$ cat config.mk
export PLATFORM = asap7
export DESIGN_NAME = alu_req_scheduler_flat
export DESIGN_NICKNAME = d
export VERILOG_FILES = /design/src/rtl/alu_req_scheduler_if.sv /design/src/rtl/alu_req_scheduler.sv /design/src/flat_wrapper.sv
export SDC_FILE = /design/constraint.sdc
export NUM_CORES = 1
export LEC_CHECK = 0
export ABC_AREA = 1
export BUFFER_PORTS_ARGS = -buffer_cell BUFx2_ASAP7_75t_R
export CORE_ASPECT_RATIO = 0.8
export CORE_MARGIN = 1
export CORE_UTILIZATION = 46
export CORNER = WC
export CTS_CLUSTER_SIZE = 28
export DETAILED_ROUTE_END_ITERATION = 8
export GPL_ROUTABILITY_DRIVEN = 0
export GPL_TIMING_DRIVEN = 1
export PLACE_DENSITY = 0.79
export SLEW_MARGIN = 25
export SYNTH_ARGS = -nofsm -noshare
export SYNTH_HDL_FRONTEND = slang
export SYNTH_SLANG_ARGS = --single-unit
export TNS_END_PERCENT = 1
$ cat constraint.sdc
# times in ps, capacitances in fF
create_clock -name clock -period 468 [get_ports clock]
set_clock_uncertainty 10 [all_clocks]
set_input_delay 70.2 -clock clock [delete_from_list [all_inputs] [get_ports clock]]
set_output_delay 70.2 -clock clock [all_outputs]
set_load 1 [all_outputs]
$ cat src/rtl/alu_req_scheduler_if.sv
// Frame handshake between the ALU request scheduler and the serial writer.
// master: the scheduler (drives the frame, samples ready).
// slave:  the serial writer (samples the frame, drives ready).
interface alu_req_scheduler_if #(
    parameter int SRC_W = 2
);
    logic [11:0]      frame_data;
    logic [SRC_W-1:0] frame_src;
    logic             frame_valid;
    logic             frame_ready;

    modport master (
        output frame_data,
        output frame_src,
        output frame_valid,
        input  frame_ready
    );

    modport slave (
        input  frame_data,
        input  frame_src,
        input  frame_valid,
        output frame_ready
    );
endinterface

$ cat src/rtl/alu_req_scheduler.sv
// Round-robin scheduler sharing one 8-bit ALU among NUM_REQ requesters.
// A granted operation is issued to the ALU, its result is captured after
// ALU_LAT edges, packed into a 12-bit serial frame and offered to the
// serial writer over a valid/ready handshake.
// Optional macro FRAME_TIMEOUT_EN: discard a frame (pulse drop) after
// TIMEOUT cycles without frame_ready; otherwise SEND waits indefinitely.
module alu_req_scheduler #(
    parameter int NUM_REQ = 4,
    parameter int SRC_W   = 2,
    parameter int ALU_LAT = 1,
    parameter int TIMEOUT = 255
) (
    input  logic                   clock,
    input  logic                   reset,
    input  logic [NUM_REQ-1:0]     req,
    input  logic [NUM_REQ*12-1:0]  req_func,
    input  logic [NUM_REQ*8-1:0]   req_data1,
    input  logic [NUM_REQ*8-1:0]   req_data2,
    output logic [NUM_REQ-1:0]     gnt,
    output logic [11:0]            alu_func,
    output logic [7:0]             alu_data1,
    output logic [7:0]             alu_data2,
    input  logic [7:0]             alu_outdata,
    alu_req_scheduler_if.master    frame,
    output logic                   busy,
    output logic                   drop
);

    typedef enum logic [1:0] {IDLE, WAIT, SEND} state_t;

    localparam int unsigned      N         = NUM_REQ;
    localparam int               LAT_W     = (ALU_LAT < 1) ? 1 : $clog2(ALU_LAT + 1);
    localparam logic [SRC_W-1:0] LAST_INIT = SRC_W'(NUM_REQ - 1);

    if (NUM_REQ < 2 || NUM_REQ > 16 || SRC_W != $clog2(NUM_REQ) || TIMEOUT < 1) begin : g_param_check
        $error("alu_req_scheduler: illegal parameter set");
    end

    state_t             state, state_n;
    logic [SRC_W-1:0]   last_grant, last_n;
    logic [SRC_W-1:0]   sel, sel_n;
    logic [LAT_W-1:0]   lat_cnt, lat_n;
    logic [NUM_REQ-1:0] gnt_n;
    logic [11:0]        alu_func_n, frame_data_n;
    logic [7:0]         alu_data1_n, alu_data2_n;
    logic [SRC_W-1:0]   frame_src_n;
    logic               frame_valid_n, busy_n, drop_n;
    logic               found;
    logic [SRC_W-1:0]   pick;

`ifdef FRAME_TIMEOUT_EN
    localparam int      TO_W = $clog2(TIMEOUT + 1);
    logic [TO_W-1:0]    to_cnt, to_n;
`endif

    // Round-robin pick: first set req bit after last_grant, wrapping around.
    always_comb begin
        int unsigned idx;
        found = 1'b0;
        pick  = '0;
        idx   = 0;
        for (int unsigned k = 1; k <= N; k++) begin
            idx = k + 32'(last_grant);
            if (idx >= N) idx = idx - N;
            if (!found && req[idx[SRC_W-1:0]]) begin
                found = 1'b1;
                pick  = idx[SRC_W-1:0];
            end
        end
    end

    // Next-state and next-output computation; every output is registered.
    always_comb begin
        state_n       = state;
        last_n        = last_grant;
        sel_n         = sel;
        lat_n         = lat_cnt;
        gnt_n         = '0;
        alu_func_n    = alu_func;
        alu_data1_n   = alu_data1;
        alu_data2_n   = alu_data2;
        frame_data_n  = frame.frame_data;
        frame_src_n   = frame.frame_src;
        frame_valid_n = frame.frame_valid;
        drop_n        = 1'b0;
`ifdef FRAME_TIMEOUT_EN
        to_n          = to_cnt;
`endif
        case (state)
            IDLE: begin
                if (found) begin
                    gnt_n       = NUM_REQ'(1) << pick;
                    alu_func_n  = req_func[12*pick +: 12];
                    alu_data1_n = req_data1[8*pick +: 8];
                    alu_data2_n = req_data2[8*pick +: 8];
                    sel_n       = pick;
                    lat_n       = LAT_W'(ALU_LAT);
                    state_n     = WAIT;
                end
            end
            WAIT: begin
                // Counter reaches zero on edge E0+ALU_LAT; capture on the next one.
                if (lat_cnt == '0) begin
                    frame_data_n  = {2'b11, alu_outdata, 2'b11};
                    frame_src_n   = sel;
                    frame_valid_n = 1'b1;
                    state_n       = SEND;
`ifdef FRAME_TIMEOUT_EN
                    to_n          = '0;
`endif
                end else begin
                    lat_n = lat_cnt - 1'b1;
                end
            end
            SEND: begin
                if (frame.frame_valid && frame.frame_ready) begin
                    frame_valid_n = 1'b0;
                    last_n        = sel;
                    state_n       = IDLE;
                end
`ifdef FRAME_TIMEOUT_EN
                else if (to_cnt == TO_W'(TIMEOUT - 1)) begin
                    to_n          = to_cnt + 1'b1;
                    frame_valid_n = 1'b0;
                    drop_n        = 1'b1;
                    last_n        = sel;
                    state_n       = IDLE;
                end else begin
                    to_n = to_cnt + 1'b1;
                end
`endif
            end
            default: state_n = IDLE;
        endcase
        busy_n = (state_n != IDLE);
    end

    // State and output registers with synchronous active-high reset.
    always_ff @(posedge clock) begin
        if (reset) begin
            state             <= IDLE;
            last_grant        <= LAST_INIT;
            sel               <= '0;
            lat_cnt           <= '0;
            gnt               <= '0;
            alu_func          <= '0;
            alu_data1         <= '0;
            alu_data2         <= '0;
            frame.frame_data  <= '0;
            frame.frame_src   <= '0;
            frame.frame_valid <= 1'b0;
            busy              <= 1'b0;
            drop              <= 1'b0;
`ifdef FRAME_TIMEOUT_EN
            to_cnt            <= '0;
`endif
        end else begin
            state             <= state_n;
            last_grant        <= last_n;
            sel               <= sel_n;
            lat_cnt           <= lat_n;
            gnt               <= gnt_n;
            alu_func          <= alu_func_n;
            alu_data1         <= alu_data1_n;
            alu_data2         <= alu_data2_n;
            frame.frame_data  <= frame_data_n;
            frame.frame_src   <= frame_src_n;
            frame.frame_valid <= frame_valid_n;
            busy              <= busy_n;
            drop              <= drop_n;
`ifdef FRAME_TIMEOUT_EN
            to_cnt            <= to_n;
`endif
        end
    end

endmodule
$ cat src/flat_wrapper.sv
// flat-port wrapper written by rule: the top's interface ports become plain ports
module alu_req_scheduler_flat 
#(
    parameter int NUM_REQ = 4,
    parameter int SRC_W   = 2,
    parameter int ALU_LAT = 1,
    parameter int TIMEOUT = 255
)
  (clock, reset, req, req_func, req_data1, req_data2, gnt, alu_func, alu_data1, alu_data2, alu_outdata, busy, drop, frame_frame_data, frame_frame_src, frame_frame_valid, frame_frame_ready);
  alu_req_scheduler_if #(.SRC_W(SRC_W)) frame_i ();
  input  logic clock;
  input  logic reset;
  input  logic [NUM_REQ-1:0] req;
  input  logic [NUM_REQ*12-1:0] req_func;
  input  logic [NUM_REQ*8-1:0] req_data1;
  input  logic [NUM_REQ*8-1:0] req_data2;
  output logic [NUM_REQ-1:0] gnt;
  output logic [11:0] alu_func;
  output logic [7:0] alu_data1;
  output logic [7:0] alu_data2;
  input  logic [7:0] alu_outdata;
  output logic busy;
  output logic drop;
  output wire logic [$bits(frame_i.frame_data)-1:0] frame_frame_data;
  output wire logic [$bits(frame_i.frame_src)-1:0] frame_frame_src;
  output wire logic [$bits(frame_i.frame_valid)-1:0] frame_frame_valid;
  input wire logic [$bits(frame_i.frame_ready)-1:0] frame_frame_ready;
  assign frame_frame_data = frame_i.frame_data;
  assign frame_frame_src = frame_i.frame_src;
  assign frame_frame_valid = frame_i.frame_valid;
  assign frame_i.frame_ready = frame_frame_ready;
  alu_req_scheduler #(.NUM_REQ(NUM_REQ), .SRC_W(SRC_W), .ALU_LAT(ALU_LAT), .TIMEOUT(TIMEOUT)) u_core (.clock(clock), .reset(reset), .req(req), .req_func(req_func), .req_data1(req_data1), .req_data2(req_data2), .gnt(gnt), .alu_func(alu_func), .alu_data1(alu_data1), .alu_data2(alu_data2), .alu_outdata(alu_outdata), .frame(frame_i), .busy(busy), .drop(drop));
endmodule
==> results of run 1 <==
-- stage by stage --
stage	cells	TNS (ps)	hold WS, ps	setup slack [ps]	area [um2]
6_report	790	-1302	4.66	-45.4	74.4
5_1_grt	790	-2117	0.0894	-69.4	74.4
4_1_cts	784	-1349	2.14	-45.7	73.9
3_5_place_dp	769	-1539	90.2	-59.8	71.2
3_3_place_gp	769	-1118	88.7	-44.1	71.2
2_1_floorplan	520	-1513	77.3	-49.4	56.0
-- layout make-up --
cell class / count / area [um2] / area share (%)
clock buffer: 8 / 1.50 / 2.02
inverter: 122 / 5.38 / 7.23
tie: 1 / 0.0437 / 0.0588
multi-input combinational: 317 / 32.6 / 43.8
sequential: 52 / 15.2 / 20.4
timing repair buffer: 218 / 17.6 / 23.6
tap: 72 / 2.10 / 2.82
-- registers in the layout, summed over array words and instances (netlist names) --
register                  flops
u_core.alu_func              12
u_core.gnt                    4
u_core.lat_cnt                1
u_core.busy                   1
u_core.alu_data1              8
u_core.sel                    2
u_core.last_grant             2
u_core.alu_data2              8
u_core.frame.frame_src        2
u_core.state                  2
u_core.frame.frame_valid      1
u_core.frame.frame_data       9
-- worst max-delay path: cells and delay by family (launching register included) --
kind | cells | cell delay (ps)
AOI/OAI and AO/OA | 4 | 92
buffers and inverters | 5 | 192
DFF | 1 | 88
and+or+nand+nor | 4 | 100
-- power by group through the flow --
stage	combinational [W]	sequential, W	clock [W]
final	0.000153	0.000135	0.0000863
after global placement	0.000145	0.000139	0
after global routing	0.000162	0.000135	0.0000898
after detailed placement	0.000147	0.000139	0
after CTS	0.000154	0.000135	0.0000869
after floorplan	0.000105	0.000139	0
-- worst min-delay path by stage --
stage | endpoint | depth (start not counted)
2_1_floorplan | u_core.frame.frame_data[2] | 1
3_3_place_gp | u_core.lat_cnt | 2
3_5_place_dp | u_core.lat_cnt | 2
4_1_cts | u_core.frame.frame_data[5] | 2
5_1_grt | u_core.frame.frame_data[7] | 2
6_report | u_core.frame.frame_data[7] | 2
-- kinds of logic after synthesis --
| kind of cell | Yosys count | share of synthesized area, % |
|---|---|---|
| compound gates | 123 | 24.9 |
| xor+xnor | 2 | 0.604 |
| buf+inv | 150 | 14.0 |
| flops | 52 | 27.3 |
| other cells | 1 | 0.0787 |
| simple gates | 192 | 33.1 |
-- repair_timing --
action	CTS	global route
hold endpoints to repair	0	6
setup buffers	2	0
hold buffers	0	6
pin swaps	2	0
resized for setup	16	1
cloned	5	0
setup endpoints to repair	34	34
-- metal layers --
metal	wire length (um)	vias to the layer above	global-route usage [%]	share of wire, %
M6	0	0	0	0
M1	-	1958	-	-
M2	511	2378	23.0	38
M4	177	98	4.01	13
M7	0	-	0	0
M5	87	0	3.17	6.5
M3	556	345	18.0	42
-- layout by cell type (no fill, tap or decap), types with 5 or more instances in the layout --
cell type,instances
BUFx2,195
NAND3x1,20
AND2x2,46
BUFx4,6
OR3x1,8
BUFx6f,13
AOI21x1,12
NAND2x1,57
NOR2x1,52
DFFHQNx1,52
AND3x1,5
AO21x1,8
OA21x2,21
INVx1,119
OAI21x1,81
==> metrics.md, run 1 <==
| Metric | Value |
|---|---|
| Filler cells | 618 |
| Reg2reg setup slack | -45 ps |
| Unrepaired setup endpoints after global routing | true |
| Tcrit/Tclk final | 110% |
| Status | finished, violations left |
| Util after Layout | 62.4% |
| Num CTS Buffers | 5 |
| Crit path launch type | flip-flop |
| Synthesized Nets | 647 |
| GR Overflow Total | 0 |
| Crit path to | u_core.alu_data2[0] |
| Leakage | 908 nW |
| Synth area leaders | DFFHQNx1 27%, OAI21x1 17%, INVx1 9.5%, NAND2x1 9.0%, NOR2x1 8.3% |
| Max FO, Critical Path | 22 |
| Slowest stage delay, CP | 88 ps |
| Hold Path Class | input pin to flip-flop |
| Switching share of power | 32.0% |
| Crit-path cells | BUFx6f > INVx2 > NAND2x1 > AOI21x1 > NOR2x1 > BUFx2 > OAI21x1 > OAI21x1 > BUFx6f > BUFx10 > NOR2x1 > OAI21x1 > NAND3x1 |
| Max rail drop VDD | 1.83 mV |
| Design Power | 0.000374 W |
| DR iter-0 viols | 53 |
| First-pass GRT wire length | 2200 um |
| Worst slew margin | 54.7% |
| Pwr Density | 5030 nW/um2 |
| Crit path from | u_core.last_grant[0] |
| Worst-Skew Late Latency | 85 ps |
| WP data required | 522 ps |
| Initial Util | 46.6% |
| Drt pass-1 iters | 2 |
| # diodes | 0 |
| Die X-Extent | 14.3 um |
| H-tree depth | 2 |
| Synth cell types | 24 |
| Routed wire per std cell | 1.69 um |
| Failing checks | negative setup slack |
| TritonCTS clock tree | built |
| Actual slew at the worst max-slew pin | 145 ps |
| Share of layout cells above drive strength 1 | 41.8% |
| Syn Inst Count | 520 |
| RR Endpoint | u_core.alu_data2[0] |
| Post-DP HPWL | 1060 um |
| Largest net degree at the start of global routing | 23 |
| Hold Startpoint | alu_outdata[5] |
| R2r startpoint | u_core.last_grant[0] |
| Synth area leader | DFFHQNx1 |
| R2R depth | 13 |
| Final Hold Viols | 0 |
| Fraction of registers with async set or reset after synthesis | 0% |
| Register area share after synthesis | 27.3% |
| Final Worst Setup Slack | -45.4 ps |
| Die area | 169 um2 |
| Core Area | 119 um2 |
| I/O pins | 176 |
| Vias per inst | 6.05 |
| Mapped cell area | 55.6 um2 |
| Final slew viol count | 0 |
| Critical path capture point type | flip-flop |
| Clock group share of total power | 23.0% |
| Vias in the first global route | 4,895 |
| Max-cap viol count | 0 |
| I/O Buffers | 174 |
| Most used cell, CP | OAI21x1 |
| Pint | 0.000254 W |
| Minimum clock period | 513 ps |
| Synth top area share | 27.3% |
| Nets@finish | 844 |
| Fmax | 1950 MHz |
| Sink Count | 52 |
| Final setup violation count | 34 |
| Via Count | 4,779 |
| # DRC | 0 |
| Seq pwr share | 36.0% |
| Critical path arrival | 567 ps |
| Cell row count | 36 |
| Area Growth Syn to Fin | 33.9% |
| Critical path class | flip-flop to flip-flop |
| Clk slew on worst S/H paths | 45 ps |
| Psw | 0.000120 W |
| Die Ht | 11.8 um |
| Count leader, synth | INVx1 |
| Synth warn | 1 |
| Antenna viol nets, final | 0 |
| Post-synth top cells | 121 x INVx1, 81 x OAI21x1, 57 x NAND2x1 |
| Routed WL | 1330 um |
| Slowest-stage cell, CP | DFFHQNx1 |
| Average size of a mapped cell | 0.107 um2 |
| Logic pwr share | 41.0% |
| Main synth FF type | DFFHQNx1 |
| Gr usage total | 9.84% |
| CTS Root Cell | BUFx4 |
| Clock Tree Buf Depth | 2 |
| Synth Register Bits | 52 |
(Power assumes the default switching activity.)
==> run 2, diff against run 1 <==
--- a/config.mk
+++ b/config.mk
@@ -16,6 +16,7 @@
 export GPL_ROUTABILITY_DRIVEN = 0
 export GPL_TIMING_DRIVEN = 1
 export PLACE_DENSITY = 0.79
+export REMOVE_ABC_BUFFERS = 1
 export SLEW_MARGIN = 25
 export SYNTH_ARGS = -nofsm -noshare
 export SYNTH_HDL_FRONTEND = slang
==> metrics.md, run 2 (same netlist as run 1, synthesis figures left out) <==
| Metric | Value |
|---|---|
| Die area | 169 um2 (unchanged) |
| Critical path class | flip-flop to flip-flop |
| Crit-path cells | BUFx6f > BUFx3 > OR2x2 > NAND2x1 > NAND2x1 > NAND2x1 > NOR2x1 > OAI21x1 > BUFx6f > BUFx6f > AND2x2 > OAI21x1 > NAND3x1 |
| Pwr Density | 4940 nW/um2 (-1.9%) |
| Initial Util | 46.6% (unchanged) |
| Crit path buf inv count | 4 (-1) |
| First-pass GRT wire length | 2180 um (-1.1%) |
| Largest Register | u_core.alu_func |
| DR iter-0 viols | 60 (+13%) |
| Cell row count | 36 (unchanged) |
| Critical path capture point type | flip-flop |
| Nets@finish | 873 (+3.4%) |
| Dpl cells | 783 (+1.8%) |
| Delay-heaviest family, CP | simple AND/OR/NAND/NOR gates |
| Antenna viol nets, final | 0 (unchanged) |
| Minimum clock period | 531 ps (+17.8 ps) |
| Max reg flops | 12 (unchanged) |
| Via Count | 4,833 (+1.1%) |
| Die Ht | 11.8 um (unchanged) |
| Clock Tree Buf Depth | 2 (unchanged) |
| Critical path arrival | 586 ps (+19 ps) |
| Final setup violation count | 34 (unchanged) |
| Most common cell after layout, fill and taps aside | BUFx2 |
| TritonCTS clock tree | built |
| Sink Count | 52 (unchanged) |
| Core Area | 119 um2 (unchanged) |
| Max-cap viol count | 0 (unchanged) |
| Worst-Skew Late Latency | 86 ps (about the same) |
| Post-DP HPWL | 1050 um (-0.50%) |
| Max FO, Critical Path | 9 (-59%) |
| Die X-Extent | 14.3 um (unchanged) |
| Routed wire per std cell | 1.65 um (-2.0%) |
| Fmax | 1880 MHz (-3.4%) |
| Final Worst Setup Slack | -63.2 ps (-17.8 ps) |
| H-tree depth | 2 (unchanged) |
| Most frequent cells in the layout | 211 x BUFx2, 118 x INVx1, 81 x OAI21x1, 55 x NAND2x1, 52 x DFFHQNx1 |
| Worst hold slack | 4.06 ps (-0.600 ps) |
| Slowest-stage cell, CP | DFFHQNx1 |
| Share of layout cells above drive strength 1 | 45.0% (+3.2 points) |
| Slowest stage delay, CP | 96 ps (+8 ps) |
| Gr usage total | 9.78% (-0.056 points) |
| Max rail drop VDD | 2.07 mV (+14%) |
| Clk slew on worst S/H paths | 48 ps (+3 ps) |
| Hold Path Class | input pin to flip-flop |
| Unrepaired setup endpoints after global routing | true |
| # diodes | 0 (unchanged) |
| Routed WL | 1350 um (+1.6%) |
| WP data required | 522 ps (about the same) |
| # DRC | 0 (unchanged) |
| Util after Layout | 65.4% (+3.0 points) |
| Tcrit/Tclk final | 114% (+3.8 points) |
| Non-Filler Instances | 819 (+3.7%) |
| Vias in the first global route | 4,899 (+0.082%) |
| Failing checks | negative setup slack |
| Total negative slack | -1754 ps (-453 ps) |
| GR Overflow Total | 0 (unchanged) |
| I/O Buffers | 174 (unchanged) |
| Actual slew at the worst max-slew pin | 107 ps (-38.1 ps) |
| Num CTS Buffers | 5 (unchanged) |
| Place WS | -70.6 ps (-10.7 ps) |
| Drt pass-1 iters | 3 (+1) |
| CTS Root Cell | BUFx4 |
| Largest net degree at the start of global routing | 21 (-8.7%) |
| Vias per inst | 5.90 (-2.5%) |
| Filler cells | 617 (-0.16%) |
| Worst slew margin | 66.6% (+12 points) |
| Crit path launch type | flip-flop |
| Final Hold Viols | 0 (unchanged) |
| I/O pins | 176 (unchanged) |
| Status | finished, violations left |
| Biggest regs | u_core.alu_func: 12 flops, u_core.frame.frame_data: 9 flops |
| Area Growth Syn to Fin | 40.3% |
| Leakage | 992 nW (+9.2%) |
| Final slew viol count | 0 (unchanged) |
## run 2: cell types whose count changed in the layout (fill, tap and decap cells not counted), sizes merged
cell / change
CKINVDC: +1
BUF: +28
## run 2: where the power goes
| group | internal (W) | leakage, nW | switching, W |
|---|---|---|---|
| sequential | 0.000130 | 144 | 0.00000478 |
| combinational | 0.0000781 | 817 | 0.0000828 |
| clock | 0.0000506 | 30.9 | 0.0000377 |
## run 2: final timing paths
kind / to / cells past startpoint / start / slack [ps]
hold reg to reg: u_core.alu_data1[1] / 3 / u_core.alu_data1[1] / 91
setup / recovery: u_core.alu_data1[5] / 13 / u_core.last_grant[0] / -63
hold / removal: u_core.frame.frame_data[2] / 2 / alu_outdata[0] / 4
setup reg to reg: u_core.alu_data1[5] / 13 / u_core.last_grant[0] / -63
## run 2: stage by stage
step / total power, W / cell area (um2)
6_report: 0.000385 / 77.9
5_1_grt: 0.000397 / 77.9
4_1_cts: 0.000383 / 76.6
3_5_place_dp: 0.000287 / 72.2
3_3_place_gp: 0.000285 / 72.2
2_1_floorplan: 0.000244 / 53.1
## run 2: worst reg2reg max path: cells and delay by family (launching register included)
family,cells,stage delay (ps)
AO/OA/AOI/OAI,2,64
buffers and inverters,4,150
flip-flops,1,96
AND/OR/NAND/NOR,7,190
## run 2: layer usage
layer	routed length [um]	share of wire [%]	vias up	track usage (%)
M1	-	-	2015	-
M2	529	39	2421	21.8
M3	597	44	315	18.8
M4	156	12	82	3.97
M5	71	5.2	0	3.25
M6	0	0	0	0
M7	0	0	-	0
## run 2: area by class of cell
class / instances / area, um2 / share of cell area (%)
timing repair buffer: 247 / 20.6 / 26.4
multi-input combinational: 317 / 33.0 / 42.3
clock buffer: 7 / 1.39 / 1.78
tie: 1 / 0.0437 / 0.0561
tap: 72 / 2.10 / 2.69
inverter: 122 / 5.41 / 6.94
sequential: 52 / 15.2 / 19.5
clock inverter: 1 / 0.321 / 0.412
## run 2: what timing repair did
item                                    4_1_cts  5_1_grt
pin swaps                                    13        8
setup buffers                                11        3
hold buffers                                  0        6
resized for setup                            32       14
endpoints found under the setup margin       34       34
endpoints found under the hold margin         0        6
cloned                                        7        2
==> run 3, diff against run 2 <==
--- a/config.mk
+++ b/config.mk
@@ -7,7 +7,6 @@
 export LEC_CHECK = 0
 export ABC_AREA = 1
 export BUFFER_PORTS_ARGS = -buffer_cell BUFx2_ASAP7_75t_R
-export CORE_ASPECT_RATIO = 0.8
 export CORE_MARGIN = 1
 export CORE_UTILIZATION = 46
 export CORNER = WC
==> metrics.md, run 3 (same netlist as run 1, synthesis figures left out) <==
| Metric | Value |
|---|---|
| Max FO, Critical Path | 33 (+24) |
| Final Worst Setup Slack | -58.4 ps (+4.81 ps) |
| Most common cell after layout, fill and taps aside | BUFx2 |
| Minimum clock period | 526 ps (-4.81 ps) |
| Drt pass-1 iters | 3 (unchanged) |
| Placed Instance Area | 72.8 um2 (+0.81%) |
| Share of layout cells above drive strength 1 | 41.7% (-3.3 points) |
| Largest net degree at the start of global routing | 34 (+62%) |
| Area Growth Syn to Fin | 32.9% |
| Num CTS Buffers | 5 (unchanged) |
| Largest Register | u_core.alu_func |
| Dpl cells | 791 (+1.0%) |
| Biggest regs | u_core.alu_func: 12 flops, u_core.frame.frame_data: 9 flops |
| Leakage | 900 nW (-9.3%) |
| Unrepaired setup endpoints after global routing | true |
| Clk slew on worst S/H paths | 45 ps (-4 ps) |
| Final setup violation count | 34 (unchanged) |
| Worst slew margin | 57.0% (-9.7 points) |
| Actual slew at the worst max-slew pin | 138 ps (+30.9 ps) |
| Tcrit/Tclk final | 112% (-1.0 points) |
| Max rail drop VDD | 3.11 mV (+50%) |
| Status | finished, violations left |
| Vias per inst | 5.79 (-1.9%) |
| Place WS | -51.6 ps (+19.0 ps) |
| Critical path arrival | 579 ps (-7 ps) |
| R2r startpoint | u_core.last_grant[0] |
| DR iter-0 viols | 14 (-77%) |
| Antenna viol nets, final | 0 (unchanged) |
| Clock Tree Buf Depth | 2 (unchanged) |
| Post-DP HPWL | 1090 um (+3.5%) |
| Crit path launch type | flip-flop |
| Die area | 169 um2 (-0.16%) |
| Hold path cells | 2 (unchanged) |
| Sink Count | 52 (unchanged) |
| Max-cap viol count | 0 (unchanged) |
| Design Area, Final | 73.8 um2 (-5.3%) |
| Post-CTS Setup Bufs | 0 (-11) |
| Routed WL | 1270 um (-6.2%) |
| Max reg flops | 12 (unchanged) |
| Initial Util | 46.9% (+0.30 points) |
| CTS Root Cell | BUFx4 |
| I/O pins | 176 (unchanged) |
| Gr usage total | 9.29% (-0.49 points) |
| Final slew viol count | 0 (unchanged) |
| Critical path capture point type | flip-flop |
| Core Area | 118 um2 (-0.64%) |
| Reg2reg setup slack | -58 ps (+5 ps) |
| GR Overflow Total | 0 (unchanged) |
| Via Count | 4,632 (-4.2%) |
| Critical path class | flip-flop to flip-flop |
| Vias in the first global route | 4,895 (-0.082%) |
| RR Endpoint | u_core.alu_data1[4] |
| R2R depth | 12 (-1) |
| Worst-Skew Late Latency | 86 ps (about the same) |
| Routed wire per std cell | 1.59 um (-4.0%) |
| Cell row count | 40 (+11%) |
| Hold Startpoint | alu_outdata[6] |
| Final Hold Viols | 0 (unchanged) |
| # diodes | 0 (unchanged) |
| Fmax | 1900 MHz (+0.91%) |
| Nets@finish | 847 (-3.0%) |
| Pwr Density | 4540 nW/um2 (-8.0%) |
| Most frequent cells in the layout | 196 x BUFx2, 121 x INVx1, 81 x OAI21x1, 57 x NAND2x1 |
| First-pass GRT wire length | 2060 um (-5.3%) |
| I/O Buffers | 174 (unchanged) |
| Failing checks | negative setup slack |
| Hold EP | u_core.frame.frame_data[8] |
| Worst hold slack | 4.74 ps (+0.676 ps) |
| Die Ht | 13.0 um (+9.8%) |
| Die X-Extent | 13.0 um (-9.1%) |
| TritonCTS clock tree | built |
| Non-Filler Instances | 800 (-2.3%) |
| Filler cells | 683 (+11%) |
| Hold Path Class | input pin to flip-flop |
| WP data required | 520 ps (-2 ps) |
| H-tree depth | 2 (unchanged) |
| # DRC | 0 (unchanged) |
run 3: cell count changes in the layout (fill, tap and decap cells not counted), moves of 2 or more:
| cell | delta |
|---|---|
| BUFx12f | -4 |
| NOR2x2 | -4 |
| INVx1 | +3 |
| BUFx10 | -2 |
| BUFx3 | -5 |
| NOR2x1 | +4 |
| BUFx24 | -2 |
| NAND2x1 | +2 |
| NAND2x2 | -2 |
| BUFx2 | -15 |
| INVx2 | -2 |
run 3: per-layer routing:
metal | global-route usage (%) | wire [um]
M2 | 17.7 | 409
M3 | 19.9 | 633
M4 | 3.49 | 135
M5 | 4.23 | 92
M6 | 0 | 0
M7 | 0 | 0
run 3: where the power goes:
part | switching [W] | internal (W)
combinational | 0.0000790 | 0.0000713
clock | 0.0000326 | 0.0000167
sequential | 0.00000482 | 0.000130
total | 0.000116 | 0.000218
run 3: worst max path at each step:
| stage | endpoint | depth (start not counted) | slack [ps] | from |
|---|---|---|---|---|
| after floorplan | u_core.alu_data1[2] | 10 | -610 | u_core.last_grant[0] |
| after global placement | u_core.alu_data1[2] | 13 | -39 | u_core.last_grant[0] |
| after detailed placement | u_core.alu_data1[4] | 13 | -52 | u_core.last_grant[0] |
| after CTS | u_core.alu_func[4] | 13 | -55 | u_core.last_grant[0] |
| after global routing | u_core.alu_func[11] | 13 | -78 | u_core.last_grant[0] |
| final | u_core.alu_data1[4] | 12 | -58 | u_core.last_grant[0] |
run 3: metrics by stage:
stage	total power [W]	setup TNS, ps	util (%)
2_1_floorplan	0.000244	-19462	-
3_3_place_gp	0.000287	-1140	61.5
3_5_place_dp	0.000290	-1521	61.5
4_1_cts	0.000338	-1533	62.3
5_1_grt	0.000349	-2295	62.4
6_report	0.000335	-1588	62.4
run 3: final cells by class:
type | count | area [um2] | share of cell area [%]
multi-input cells | 317 | 32.6 | 44.2
repair buffers | 221 | 17.7 | 23.9
flip-flops and latches | 52 | 15.2 | 20.5
inverters | 122 | 5.35 | 7.25
well taps | 80 | 2.33 | 3.16
clock buffers | 5 | 0.510 | 0.691
clock inverters | 2 | 0.146 | 0.198
tie cells | 1 | 0.0437 | 0.0593
run 3: what timing repair did:
action / 4_1_cts / 5_1_grt
pin swaps: 0 / 1
resized for setup: 6 / 0
setup endpoints to repair: 34 / 34
hold buffers: 0 / 1
endpoints found under the hold margin: 0 / 1
cloned: 1 / 0
run 3: worst max-delay path: stages (launching register included):
cell and delay (ps):
DFFHQNx1 88, BUFx6f 41, NAND2x1 31, OAI21x1 24, NOR2x1 32, INVx1 26, NAND2x1 44, NAND2x1 25
OAI21x1 20, BUFx8 60, AND2x2 47, OAI21x1 18, NAND3x1 22
